### config.mk
export PLATFORM = ihp-sg13g2
export DESIGN_NAME = inst_prefetch_queue
export DESIGN_NICKNAME = d
export VERILOG_FILES = /design/src/rtl/inst_prefetch_queue_pkg.sv /design/src/rtl/inst_prefetch_queue_fifo.sv /design/src/rtl/inst_prefetch_queue.sv
export SDC_FILE = /design/constraint.sdc
export NUM_CORES = 1
export LEC_CHECK = 0
export BUFFER_PORTS_ARGS = -buffer_cell sg13g2_buf_2
export CORE_MARGIN = 20
export CORE_UTILIZATION = 30
export DETAILED_ROUTE_END_ITERATION = 6
export GPL_TIMING_DRIVEN = 0
export PLACE_DENSITY_LB_ADDON = 0.05
export SYNTH_ARGS = -nofsm -noshare
export SYNTH_HDL_FRONTEND = slang
export SYNTH_SLANG_ARGS = --single-unit
### constraint.sdc
create_clock -name Clk -period 1.7 [get_ports Clk]
set_input_delay 0.255 -clock Clk [delete_from_list [all_inputs] [get_ports Clk]]
set_output_delay 0.255 -clock Clk [all_outputs]
set_load 0.005 [all_outputs]
### src/rtl/inst_prefetch_queue_pkg.sv
// Shared defaults, NOP encoding and FSM state encoding for the instruction prefetch queue.
package inst_prefetch_queue_pkg;

  localparam int unsigned DEPTH_DEF  = 4;
  localparam int unsigned ADDR_W_DEF = 32;
  localparam int unsigned DATA_W_DEF = 16;

  localparam logic [31:0] RESET_PC_DEF = 32'h0000_0000;
  localparam logic [15:0] NOP          = 16'h0000;

  typedef enum logic [1:0] {
    IDLE    = 2'd0,
    REQ     = 2'd1,
    WAIT    = 2'd2,
    DISCARD = 2'd3
  } pq_state_e;

endpackage

### src/rtl/inst_prefetch_queue_fifo.sv
// pq_fifo: small synchronous FIFO of {pc, instruction} entries with flush and occupancy count.
module pq_fifo
  import inst_prefetch_queue_pkg::*;
#(
  parameter int unsigned DEPTH = DEPTH_DEF,
  parameter int unsigned WIDTH = ADDR_W_DEF + DATA_W_DEF
) (
  input  logic                       clk,
  input  logic                       rst,
  input  logic                       flush,
  input  logic                       push,
  input  logic                       pop,
  input  logic [WIDTH-1:0]           wdata,
  output logic [WIDTH-1:0]           rdata,
  output logic [$clog2(DEPTH+1)-1:0] count,
  output logic                       empty
);

  localparam int unsigned PTR_W = $clog2(DEPTH);
  localparam int unsigned CNT_W = $clog2(DEPTH+1);

  logic [WIDTH-1:0] mem [DEPTH];
  logic [PTR_W-1:0] wr_ptr;
  logic [PTR_W-1:0] rd_ptr;

  // Pointers and count; flush wins over push/pop
  always_ff @(posedge clk) begin
    if (rst || flush) begin
      wr_ptr <= '0;
      rd_ptr <= '0;
      count  <= '0;
    end else begin
      if (push) wr_ptr <= wr_ptr + PTR_W'(1);
      if (pop)  rd_ptr <= rd_ptr + PTR_W'(1);
      if (push && !pop)      count <= count + CNT_W'(1);
      else if (pop && !push) count <= count - CNT_W'(1);
    end
  end

  always_ff @(posedge clk) begin
    if (!rst && !flush && push) mem[wr_ptr] <= wdata;
  end

  assign rdata = mem[rd_ptr];
  assign empty = (count == '0);

endmodule

### src/rtl/inst_prefetch_queue.sv
// Instruction prefetch queue: one-outstanding imem fetcher feeding a PC-tagged FIFO.
// Optional INST_PREFETCH_BYPASS_EN forwards a response straight to the outputs when the queue is empty.
module inst_prefetch_queue
  import inst_prefetch_queue_pkg::*;
#(
  parameter int unsigned       DEPTH    = DEPTH_DEF,
  parameter int unsigned       ADDR_W   = ADDR_W_DEF,
  parameter int unsigned       DATA_W   = DATA_W_DEF,
  parameter logic [ADDR_W-1:0] RESET_PC = ADDR_W'(RESET_PC_DEF)
) (
  input  logic                       Clk,
  input  logic                       Rst,
  output logic                       imem_req,
  output logic [ADDR_W-1:0]          imem_addr,
  input  logic                       imem_gnt,
  input  logic                       imem_valid,
  input  logic [DATA_W-1:0]          imem_data,
  input  logic                       redirect,
  input  logic [ADDR_W-1:0]          redirect_addr,
  input  logic                       stall,
  output logic [DATA_W-1:0]          instr,
  output logic [ADDR_W-1:0]          instr_pc,
  output logic                       instr_valid,
  output logic [$clog2(DEPTH+1)-1:0] count
);

  localparam int unsigned CNT_W = $clog2(DEPTH+1);
  localparam int unsigned ENT_W = ADDR_W + DATA_W;

  pq_state_e         state, state_nxt;
  logic [ADDR_W-1:0] fetch_pc, fetch_pc_nxt;
  logic [ADDR_W-1:0] req_pc, req_pc_nxt;
  logic              resp;
  logic              push;
  logic              fifo_pop;
  logic              fifo_empty;
  logic [ENT_W-1:0]  head;
  logic [DATA_W-1:0] head_data;
  logic [ADDR_W-1:0] head_pc;

  // State, fetch PC and request strobe registers
  always_ff @(posedge Clk) begin
    if (Rst) begin
      state    <= IDLE;
      fetch_pc <= RESET_PC;
      req_pc   <= RESET_PC;
      imem_req <= 1'b0;
    end else begin
      state    <= state_nxt;
      fetch_pc <= fetch_pc_nxt;
      req_pc   <= req_pc_nxt;
      imem_req <= (state_nxt == REQ);
    end
  end

  // Next-state: request only when the response is guaranteed a slot
  always_comb begin
    state_nxt    = state;
    fetch_pc_nxt = fetch_pc;
    req_pc_nxt   = req_pc;
    case (state)
      IDLE:    if (count < CNT_W'(DEPTH)) state_nxt = REQ;
      REQ: begin
        if (imem_gnt) begin
          state_nxt    = WAIT;
          req_pc_nxt   = fetch_pc;
          fetch_pc_nxt = fetch_pc + ADDR_W'(1);
        end
      end
      WAIT:    if (imem_valid) state_nxt = IDLE;
      DISCARD: if (imem_valid) state_nxt = IDLE;
      default: state_nxt = IDLE;
    endcase
    if (redirect) begin
      fetch_pc_nxt = redirect_addr;
      case (state)
        REQ:     state_nxt = imem_gnt ? DISCARD : IDLE;
        WAIT:    state_nxt = imem_valid ? IDLE : DISCARD;
        DISCARD: state_nxt = imem_valid ? IDLE : DISCARD;
        default: state_nxt = IDLE;
      endcase
    end
  end

  assign imem_addr = fetch_pc;
  assign resp      = (state == WAIT) && imem_valid && !redirect;
  assign fifo_pop  = !fifo_empty && !stall;
  assign head_pc   = head[ENT_W-1:DATA_W];
  assign head_data = head[DATA_W-1:0];

`ifdef INST_PREFETCH_BYPASS_EN
  logic bypass_hit;

  // An unstalled response into an empty queue is consumed directly
  assign bypass_hit  = resp && fifo_empty;
  assign push        = resp && !(bypass_hit && !stall);
  assign instr_valid = !fifo_empty || bypass_hit;
  assign instr       = !fifo_empty ? head_data : (bypass_hit ? imem_data : DATA_W'(NOP));
  assign instr_pc    = !fifo_empty ? head_pc   : (bypass_hit ? req_pc    : '0);
`else
  assign push        = resp;
  assign instr_valid = !fifo_empty;
  assign instr       = fifo_empty ? DATA_W'(NOP) : head_data;
  assign instr_pc    = fifo_empty ? '0 : head_pc;
`endif

  pq_fifo #(
    .DEPTH (DEPTH),
    .WIDTH (ENT_W)
  ) u_fifo (
    .clk   (Clk),
    .rst   (Rst),
    .flush (redirect),
    .push  (push),
    .pop   (fifo_pop),
    .wdata ({req_pc, imem_data}),
    .rdata (head),
    .count (count),
    .empty (fifo_empty)
  );

endmodule

======== Word level (Yosys, flattened, before mapping) ========
Memories as Yosys holds them, arrays and structs flattened. A register that Yosys moved wholly into a read port is not among the register bits.
Index checks and enable logic that the tools add are counted.
operators by class
  muxes and demuxes ....................... 19
  $lt $le $gt $ge ......................... 1
  equality and inequality tests ........... 4
  $add $sub $neg .......................... 5
  reductions and logical operators ........ 22
operators by type and width
  cell                   count
  $mux 32                4
  $add 32x1->32 const B  1
  $mux 16                1
  $mux 2                 8
  $logic_and 1x1->1      7
  $logic_not 1->1        6
  $mux 3                 2
  $pmux 2 s3             1
  $reduce_bool 2->1      3
  $add 2x1->2 const B    2
  $eq 2x1->1 const B     2
  $eq 2x2->1 const B     2
  $pmux 2 s2             1
  $reduce_and 2->1       2
  $add 3x1->3 const B    1
  $logic_not 3->1        1
  $lt 3x3->1 const B     1
  $sub 3x1->3 const B    1
  $logic_not 2->1        1
  $mux 1                 2
  $reduce_or 2->1        1
  $logic_or 1x1->1       1
word-level totals
  memory bits (writable) .................. 192
  logic and storage cells ................. 59
  output and inout port bits .............. 85
  bits of input ports ..................... 54
  flip-flop bits (word level) ............. 74
  memories kept ........................... 1
memory list
  name        words  width  read ports  clocked after Yosys merged registers in  wr ports  line                            RTL
  u_fifo.mem  4      48     1           1                                        1         inst_prefetch_queue_fifo.sv:22  logic [WIDTH-1:0] mem [DEPTH];

======== Logic depth before layout (Yosys ltp) ========
Gate-level depths: netlist of the first run.
  word-level depth ........................ 7
  depth in mapped cells ................... 9
  mapped depth without buffers ............ 5

======== Cells and area by module ========
A second synthesis of the first run with hierarchy kept.
second synthesis, totals
  cells, all modules ...................... 953
  area total of the unflattened synthesis .. 22935.8 um2
modules (own cells, without submodules)
  module               instances  seq. area each (um2)  area an instance (um2)  cells each
  pq_fifo              1          9846.7                16235.2                 516
  inst_prefetch_queue  1          3282.2                6700.6                  437

======== Worst setup path before layout of the first run ========
No wires, ideal clock.
  path kind ............................... register to register
  from .................................... register fetch_pc[0] (netlist: imem_addr[0])
  to ...................................... register fetch_pc[29] (netlist: imem_addr[29])
  data required time ...................... 1573 ps
  cell stages (with the launch flop) ...... 10
  library setup time ...................... 127 ps
  buffers on the path ..................... 4
  path slack .............................. 337 ps
  period minus slack after synthesis ...... 1363 ps
  arrival ................................. 1235 ps
  cells stage by stage .................... dfrbpq_1 > buf_8 > nand4_1 > buf_4 > or4_1 > buf_1 > buf_4 > nor4_1 > mux2_1 > o21ai_1
between the ends
  cells in the longest elaborated chain, start to end .. 4
RTL lines
  element                 line                       RTL
  from (decl)             inst_prefetch_queue.sv:31  logic [ADDR_W-1:0] fetch_pc, fetch_pc_nxt;
  from (signal assigned)  inst_prefetch_queue.sv:50  fetch_pc <= fetch_pc_nxt;
  $add 32x1->32           inst_prefetch_queue.sv:67  fetch_pc_nxt = fetch_pc + ADDR_W'(1);
  $mux 32                 inst_prefetch_queue.sv:64  if (imem_gnt) begin
  $mux 32                 inst_prefetch_queue.sv:61  case (state)
  $mux 32                 inst_prefetch_queue.sv:74  if (redirect) begin
No other way between the ends. The select of a mux whose other input is x is not followed.
A chain may end at the register's enable or synchronous reset.

======== Worst setup path in the final report of the first run ========
  from .................................... input port Rst
  to ...................................... memory u_fifo.mem[0][36] (netlist name)
between the ends
  cells in the longest elaborated chain, start to end .. 5
RTL lines
  element                         line                            RTL
  from (decl)                     inst_prefetch_queue.sv:12       input logic Rst,
  $logic_not 1->1                 inst_prefetch_queue_fifo.sv:41  if (!rst && !flush && push) mem[wr_ptr] <= wdata;
  $logic_and 1x1->1 (2 in a row)  inst_prefetch_queue_fifo.sv:41
  $mux 1                          inst_prefetch_queue_fifo.sv:41
  $mux 1 (implied by the code)    inst_prefetch_queue_fifo.sv:41
  to (decl)                       inst_prefetch_queue_fifo.sv:22
No other way between the ends.

==> results of run 1 <==
==> power breakdown <==
part           total (mW)  internal, mW  switching (mW)
clock network        5.82          3.80            2.02
registers            8.80          8.72          0.0870
logic               0.517         0.256           0.261
==> kinds of logic after synthesis <==
logic type             share of synthesized area
AO/OA/AOI/OAI                            0.02828
XOR/XNOR                                 0.01589
buffers and inverters                    0.03647
flip-flops                                0.5749
multiplexers                              0.2350
other                                  0.0003178
AND/OR/NAND/NOR                           0.1092
==> timing repair <==
item | CTS | global route
resized for setup | 91 | 28
endpoints found under the hold margin | 0 | 0
pin swaps | 5 | 8
setup endpoints to repair | 166 | 169
setup buffers | 7 | 8
==> metrics by stage <==
step	util	hold slack [ns]
floorplan	-	0.2897
global placement	0.3469	0.3086
detailed placement	0.3528	0.3095
CTS	0.3856	0.08510
global route	0.3887	0.08799
finish	0.3887	0.1233
==> cell usage after synthesis <==
cell	instances	area (um^2)
nand3_1	15	136.1
or3_1	7	88.91
inv_1	15	81.65
or2_1	2	18.14
buf_4	9	130.6
a22oi_1	1	10.85
mux4_1	48	1829
nand2_1	94	682.2
nor3_1	16	145.2
xor2_1	12	174.2
mux2_1	195	3538
and4_1	9	130.6
buf_1	41	297.6
nor2b_1	51	462.7
nor4_2	7	152.4
and2_1	9	81.65
a21oi_1	50	453.6
o21ai_1	20	181.4
tiehi	1	7.258
buf_8	6	141.5
nand3b_1	2	25.40
xnor2_1	13	188.7
nor2_1	24	174.2
and3_1	5	63.50
nor2_2	2	21.77
nor3_2	2	32.66
nand2b_1	7	63.50
dfrbpq_1	268	13130
nor4_1	11	119.8
buf_2	20	181.4
nand4_1	6	65.32
or4_1	2	29.03
==> worst paths after layout <==
check | from | endpoint | slack (ns) | depth (start not counted)
setup / recovery | Rst | u_fifo.mem[0][36] | 0.11 | 11
hold / removal | redirect_addr[3] | imem_addr[3] | 0.12 | 3
setup reg to reg | imem_addr[7] | imem_addr[24] | 0.12 | 8
hold reg to reg | u_fifo.mem[2][11] | u_fifo.mem[2][11] | 0.31 | 1
==> sequential cells by signal, summed over array words and instances, names as in the netlist, named ones only <==
| name | cells |
|---|---|
| req_pc | 32 |
| imem_req | 1 |
| state | 2 |
| u_fifo.mem | 192 |
| imem_addr | 32 |
| u_fifo.count | 3 |
| u_fifo.wr_ptr | 2 |
| u_fifo.rd_ptr | 2 |
==> routing by layer <==
layer	vias up	GRT usage	wire length, um
Metal5	-	0	0
Metal4	0	0	280
Metal3	43	0.1163	24000
Metal2	3791	0.1566	26890
Metal1	4486	-	-
==> area by class of cell <==
type,count,area (um^2),area share
buffer,72,823.7,0.02826
timing repair buffer,212,2205,0.07563
multi-input combinational,610,8916,0.3059
clock inverter,1,10.89,0.0003735
sequential,268,13140,0.4508
clock buffer,49,2027,0.06953
inverter,15,81.65,0.002801
tie,268,1945,0.06673
==> worst reg2reg max path, stage by stage (launching register included) <==
cell and delay, ns:
dfrbpq_1 0.18, buf_4 0.11, nand4_1 0.17, or4_1 0.32
buf_4 0.12, buf_4 0.10, nor4_2 0.19, or3_1 0.14
and4_1 0.14
==> results.toml, run 1 <==
[setup_path]
crit_chain = "buf_1 -> or2_1 -> buf_1 -> buf_2 -> buf_2 -> nor4_2 -> buf_4 -> buf_8 -> buf_8 -> buf_2 -> mux2_1"
critPathMaxFanout = 8
cp.required_ns = 1.89
cpPeakStageDelay_ns = 0.20
slowest_stage = "nor4_2"
end_kind = "flop"
worst-setup-path-type = "primary input to flop"
cp_top_family = "buffers and inverters"
critPathMostFrequentCell = "buf_2"
arrival_ns = 1.78
start_kind = "primary input"
path_buf_inv = 8

[floorplanning]
rows = 72
core_area_um2 = 74990
die_w_um = 315.9
dieArea_um2 = 99800
tapCellCount = 0
io_pins = 139
die_h_um = 315.9
start_util = 0.3046

[cts]
clk_latency_ns = 0.31
cts-root-buf = "buf_8"
cts_hold_buf = 0
cts_made_buffers = 43
clk_path_buf_depth = 3
clock-sinks = 268
cts.htree.levels = 3
cts_tree = "built"
cts.clk_slew.worst_paths_ns = 0.03

[pwr]
power.total_mw = 15.14
power_density_nw_per_um2 = 519.3
p_leak_nw = 3032
peakVddDrop_mv = 11.48

[synth]
seq_area_frac_synth = 0.5749
synthesis.area_um2 = 22840
syn_inst = 970
syn-mean-instance-area_um2 = 23.54
yosysWarnings = 1
ys_types = 32
ys_seq_elements = 268

[detailed_routing]
firstDrtPassIters = 4
wl_per_cell_um = 34.23
drt_iter0_drc = 297
via_per_inst = 5.565
wl_um = 51170
vias = 8320
drtAntennaViolNets = 0
drc = 0

[sta]
tightestPinTransition_ns = 0.3687
relSlewSlack = 0.8530
rsz0062_at_grt = "yes"
setup_slack_ns = 0.1077
setup_viol = 0
finalSetupTns_ns = 0
drv_slew = 0
period_share = 0.9366
hold_viol = 0
fin_skew_ns = 0.008470
fin_crit_ns = 1.592
drv_fanout = 0
fmax_ghz = 0.6280

[job]
drv_cap = 0

[cells_and_area]
fin_cells = 1495
nNetsFinal = 1544
syn_to_final_growth_pct = 27.63
nFillCells = 4596
layout-drive-gt1-share = 0.1967
final_cell_area_um2 = 29150
layout_common_cells = "tiehi, dfrbpq_1, mux2_1"
antenna_cells = 0
final_common_cell = "tiehi"

[global_routing]
grt_max_degree = 9
grt_pass1_wl_um = 74480
grtUsageTotal = 0.06733
antenna_found_initial = 0
grt_overflow = 0
grt_pass1_vias = 9182

[placed_design]
place_congestion = 0.5008
dpl-instance-area_um2 = 26450
dp.final_hpwl_um = 38870
dp.cells = 1434
pre_cts_ws_ns = -0.8094
port_buffers = 136

[worst_hold_path]
hold_path.class = "primary input to flop"

[outcome]
run_status = "complete, no violations"
Note: power is estimated with default switching activity, not from simulation.
==> inputs of run 2 (changes only) <==
--- a/config.mk
+++ b/config.mk
@@ -5,7 +5,7 @@
 export SDC_FILE = /design/constraint.sdc
 export NUM_CORES = 1
 export LEC_CHECK = 0
-export BUFFER_PORTS_ARGS = -buffer_cell sg13g2_buf_2
+export BUFFER_PORTS_ARGS = -buffer_cell sg13g2_buf_4
 export CORE_MARGIN = 20
 export CORE_UTILIZATION = 30
 export DETAILED_ROUTE_END_ITERATION = 6
==> run 2 against run 1 <==
  * Utilization grew 1.0 points
  * Routed wire length shrank 0.35%
  * Total power grew 0.27%
  * Sequential share of layout area shrank 1.2 points
  * Sequential power is essentially flat
  * Clock skew shrank 0.0015 ns
  * Clock power is essentially flat
  * Register-to-register slack is essentially flat
  * Cell area grew 2.7%
  * Critical path depth shrank 4
  * Largest power group unchanged
==> results.toml, run 2 (synthesis results as in run 1) <==
[placed_design]
dp.cells = 1434
place_congestion = 0.5014
dp.final_hpwl_um = 39050
port_buffers = 136

[setup_path]
arrival_ns = 1.35
worst-setup-path-type = "flop to primary output"
critPathMaxFanout = 8
critPathMostFrequentCell = "buf_8"
cp_top_family = "buffers and inverters"
end_kind = "primary output"
cp.required_ns = 1.44
cpPeakStageDelay_ns = 0.23
crit_chain = "buf_8 -> buf_16 -> buf_8 -> buf_8 -> mux4_1 -> nor2b_2 -> buf_4"
start_kind = "flop"
path_buf_inv = 5
slowest_stage = "mux4_1"

[cells_and_area]
final_util = 0.3991
syn_to_final_growth_pct = 31.05
multi_input_area_um2 = 8927
fin_cells = 1499
antenna_cells = 0
final_common_cell = "tiehi"
regMostFlops = "u_fifo.mem"
largest_reg_flops = 192
nFillCells = 4489
layout-drive-gt1-share = 0.2001
nNetsFinal = 1548
seqCellArea_um2 = 13150
layout_common_cells = "tiehi, dfrbpq_1, mux2_1"

[detailed_routing]
wirelength_metal2_um = 26640
top_layer_used = "Metal4"
drc = 0
wl_um = 50990
metal3_length_um = 24290
wl_metal4_um = 61
firstDrtPassIters = 4
drtAntennaViolNets = 0
vias = 8266
via_per_inst = 5.514
wl_per_cell_um = 34.02
drt_iter0_drc = 266

[floorplanning]
rows = 72
die_h_um = 315.9
dieArea_um2 = 99800
core_area_um2 = 74990
start_util = 0.3046
die_w_um = 315.9
io_pins = 139
tapCellCount = 0

[sta]
rsz0062_at_grt = "no"
drv_fanout = 0
fin_crit_ns = 1.603
tightestPinTransition_ns = 0.3452
hold_viol = 0
fmax_ghz = 0.6240
period_share = 0.9427
setup_viol = 0
relSlewSlack = 0.8623
drv_slew = 0
fin_skew_ns = 0.006922

[outcome]
run_status = "complete, no violations"

[cts]
clk_path_buf_depth = 3
cts.htree.levels = 3
clock-sinks = 268
cts_tree = "built"
clk_latency_ns = 0.31
cts_hold_buf = 0
cts.clk_slew.worst_paths_ns = 0.03
cts-root-buf = "buf_8"
cts_made_buffers = 43

[pwr]
power_density_nw_per_um2 = 507.2
peakVddDrop_mv = 7.811
p_leak_nw = 3020

[global_routing]
antenna_found_initial = 0
grt_overflow = 0
grtUsageTotal = 0.06734
grt_pass1_wl_um = 74660
grt_pass1_vias = 9402
grt_max_degree = 9

[worst_hold_path]
hold_path.class = "primary input to flop"

[job]
drv_cap = 0
run 2: cell types whose count changed in the layout (fill, tap and decap cells not counted), sizes merged:
cell and delta:
buf +4
run 2: layout make-up:
class	instances	area share
multi-input cells	610	0.2983
clock inverters	1	0.0003637
tie cells	268	0.06499
plain buffers	72	0.02740
inverters	15	0.002728
clock buffers	49	0.06772
repair buffers	216	0.09930
flip-flops and latches	268	0.4392
run 2: metrics by stage:
step / cell area (um^2) / setup slack, ns / hold slack [ns] / setup TNS [ns] / power, mW
2_1_floorplan: 24780 / 0.3372 / 0.2897 / 0 / 9.167
3_3_place_gp: 26750 / -0.3573 / 0.3081 / -4.290 / 9.421
3_5_place_dp: 27190 / -0.8276 / 0.3095 / -65.80 / 9.439
4_1_cts: 29660 / 0.0005775 / 0.08691 / 0 / 15.25
5_1_grt: 29930 / 0.006152 / 0.07849 / 0 / 15.56
6_report: 29930 / 0.09734 / 0.1211 / 0 / 15.18
run 2: final timing paths:
kind	from	end	cells after the start	slack, ns
worst min register to register	u_fifo.mem[3][34]	u_fifo.mem[3][34]	1	0.31
worst max-delay path	flop	instr_pc[29]	7	0.1
worst max register to register	imem_addr[5]	imem_addr[30]	7	0.13
worst min-delay path	redirect_addr[29]	imem_addr[29]	3	0.12
run 2: power by group:
group	switching (mW)	total, mW	internal [mW]
logic	0.259	0.560	0.301
registers	0.0905	8.81	8.72
clock network	2.01	5.81	3.80
total	2.36	15.2	12.8
run 2: routing by layer:
layer   track usage  up-vias
Metal1            -     4496
Metal2       0.1547     3754
Metal3       0.1179       16
Metal4            0        0
Metal5            0        -
run 2: worst reg2reg max path: stages (launching register included):
cell and delay (ns):
dfrbpq_1 0.26, nand4_1 0.20, or4_1 0.31, buf_4 0.12, buf_4 0.10, nor4_2 0.19
or3_1 0.14, and4_1 0.14
run 2: timing repair:
| item | in CTS | in global routing |
|---|---|---|
| setup buffers | 7 | 12 |
| pin swaps | 5 | 8 |
| endpoints found under the setup margin | 159 | 149 |
| gates resized for setup | 96 | 30 |
==> inputs of run 3 (changes only) <==
--- a/config.mk
+++ b/config.mk
@@ -6,7 +6,6 @@
 export NUM_CORES = 1
 export LEC_CHECK = 0
 export BUFFER_PORTS_ARGS = -buffer_cell sg13g2_buf_4
-export CORE_MARGIN = 20
 export CORE_UTILIZATION = 30
 export DETAILED_ROUTE_END_ITERATION = 6
 export GPL_TIMING_DRIVEN = 0
==> constraint.sdc (replaced) <==
create_clock -name Clk -period 2 [get_ports Clk]
set_input_delay 0.3 -clock Clk [delete_from_list [all_inputs] [get_ports Clk]]
set_output_delay 0.3 -clock Clk [all_outputs]
set_load 0.005 [all_outputs]
==> run 3 against run 2 <==
  * Highest routed layer unchanged
  * Cell area shrank 1.7%
  * Clock power shrank 15%
  * Critical path type unchanged
  * Largest power group unchanged
  * Global-route usage grew 0.096 points
==> results.toml, run 3 (synthesis results as in run 1) <==
[outcome]
run_status = "complete, no violations"

[pwr]
swShare = 0.1558
power.total_mw = 12.90
p_switching_mw = 2.011
p_leak_nw = 3020
power_frac_comb = 0.037
p_seq_frac = 0.580
internal-power_mw = 10.89
clock_power_share = 0.383
peakVddDrop_mv = 15.58
power_density_nw_per_um2 = 438.8

[cts]
clk_latency_ns = 0.31
cts_made_buffers = 43
cts.clk_slew.worst_paths_ns = 0.03
clock-sinks = 268
cts_tree = "built"
cts_hold_buf = 0
clk_path_buf_depth = 3
cts.htree.levels = 3
cts-root-buf = "buf_8"

[cells_and_area]
layout_common_cells = "tiehi, dfrbpq_1, mux2_1"
final_common_cell = "tiehi"
nNetsFinal = 1533
syn_to_final_growth_pct = 28.78
largest_reg_flops = 192
antenna_cells = 0
layout-drive-gt1-share = 0.1806
final_util = 0.3922
regMostFlops = "u_fifo.mem"

[sta]
drv_fanout = 0
finalSetupTns_ns = 0
relSlewSlack = 0.7804
setup_viol = 0
hold_viol = 0
fmax_ghz = 0.5404
period_share = 0.9252
drv_slew = 0
setup_slack_ns = 0.1495
tightestPinTransition_ns = 0.5506
fin_skew_ns = 0.008630
timing.hold.ws_ns = 0.1624
fin_crit_ns = 1.850
rsz0062_at_grt = "no"

[global_routing]
grt_max_degree = 9
antenna_found_initial = 0
grt_pass1_vias = 9121
grtUsageTotal = 0.06830
grt_overflow = 0
grt_pass1_wl_um = 73830

[setup_path]
path_buf_inv = 6
start_kind = "flop"
cpPeakStageDelay_ns = 0.27
worst-setup-path-type = "flop to primary output"
crit_chain = "buf_1 -> buf_4 -> buf_8 -> buf_2 -> buf_8 -> mux4_1 -> nor2b_2 -> buf_4"
end_kind = "primary output"
arrival_ns = 1.55
slowest_stage = "mux4_1"
critPathMaxFanout = 8
cp_top_family = "buffers and inverters"
cp.required_ns = 1.70

[detailed_routing]
via_per_inst = 5.456
wl_um = 50320
vias = 8096
metal3_length_um = 24290
wl_per_cell_um = 33.91
firstDrtPassIters = 4
wl_metal4_um = 175
drt_iter0_drc = 254
drc = 0
drtAntennaViolNets = 0
wirelength_metal2_um = 25860

[floorplanning]
start_util = 0.3046
io_pins = 139
tapCellCount = 0
die_h_um = 310.9
dieArea_um2 = 96670
die_w_um = 310.9
rows = 72
core_area_um2 = 74990

[worst_hold_path]
hold_path.class = "primary input to flop"

[placed_design]
port_buffers = 136
place_congestion = 0.4989
dp.final_hpwl_um = 38290
pre_cts_ws_ns = -0.5206

[job]
drv_cap = 0
==> run 3: cell type report <==
cell class	count	area, um^2
Fill cell	4595	45580
Clock inverter	1	10.89
Multi-Input combinational cell	610	8898
Inverter	15	81.65
Sequential cell	268	13130
Tie cell	268	1945
Clock buffer	49	2027
Timing Repair Buffer	200	2578
Buffer	73	738.5
==> run 3: tightest hold or removal path, delay by kind of cell <==
kind / cells / cell delay (ns)
AND/OR/NAND/NOR: 1 / 0.03
AO/OA/AOI/OAI: 1 / 0.05
buffers and inverters: 1 / 0.06
==> run 3: path summary, 6_finish.rpt <==
path | end | start | cells after the start | slack [ns]
worst min-delay path | imem_addr[10] | redirect_addr[10] | 3 | 0.16
worst max-delay path | instr_pc[30] | flop | 8 | 0.15
worst max register to register | u_fifo.mem[1][46] | state[1] | 9 | 0.19
worst min register to register | u_fifo.mem[1][2] | u_fifo.mem[1][2] | 1 | 0.31
==> run 3: stage by stage <==
stage | instances | instance area, um^2
detailed placement | 1434 | 27190
finish | 1484 | 29410
floorplan | 1237 | 24780
global route | 1484 | 29410
CTS | 1484 | 29340
global placement | 1373 | 26750
==> run 3: power by group through the flow <==
stage | Clock [mW] | Sequential [mW] | Combinational, mW
CTS | 5.02 | 7.49 | 0.482
floorplan | 0 | 7.51 | 0.278
finish | 4.94 | 7.49 | 0.477
detailed placement | 0 | 7.55 | 0.479
global placement | 0 | 7.55 | 0.462
global route | 5.22 | 7.50 | 0.533
==> run 3: per-layer routing <==
metal,track usage,vias to the layer above,part of all wire
Metal5,0,-,0
Metal4,0,0,0.0035
Metal3,0.1195,10,0.48
Metal2,0.1569,3612,0.51
Metal1,-,4474,-
==> run 3: timing repair <==
item,in CTS,in global routing
endpoints found under the setup margin,110,82
hold endpoints to repair,0,0
gates resized for setup,35,17
pin swaps,1,2
setup buffers,1,2
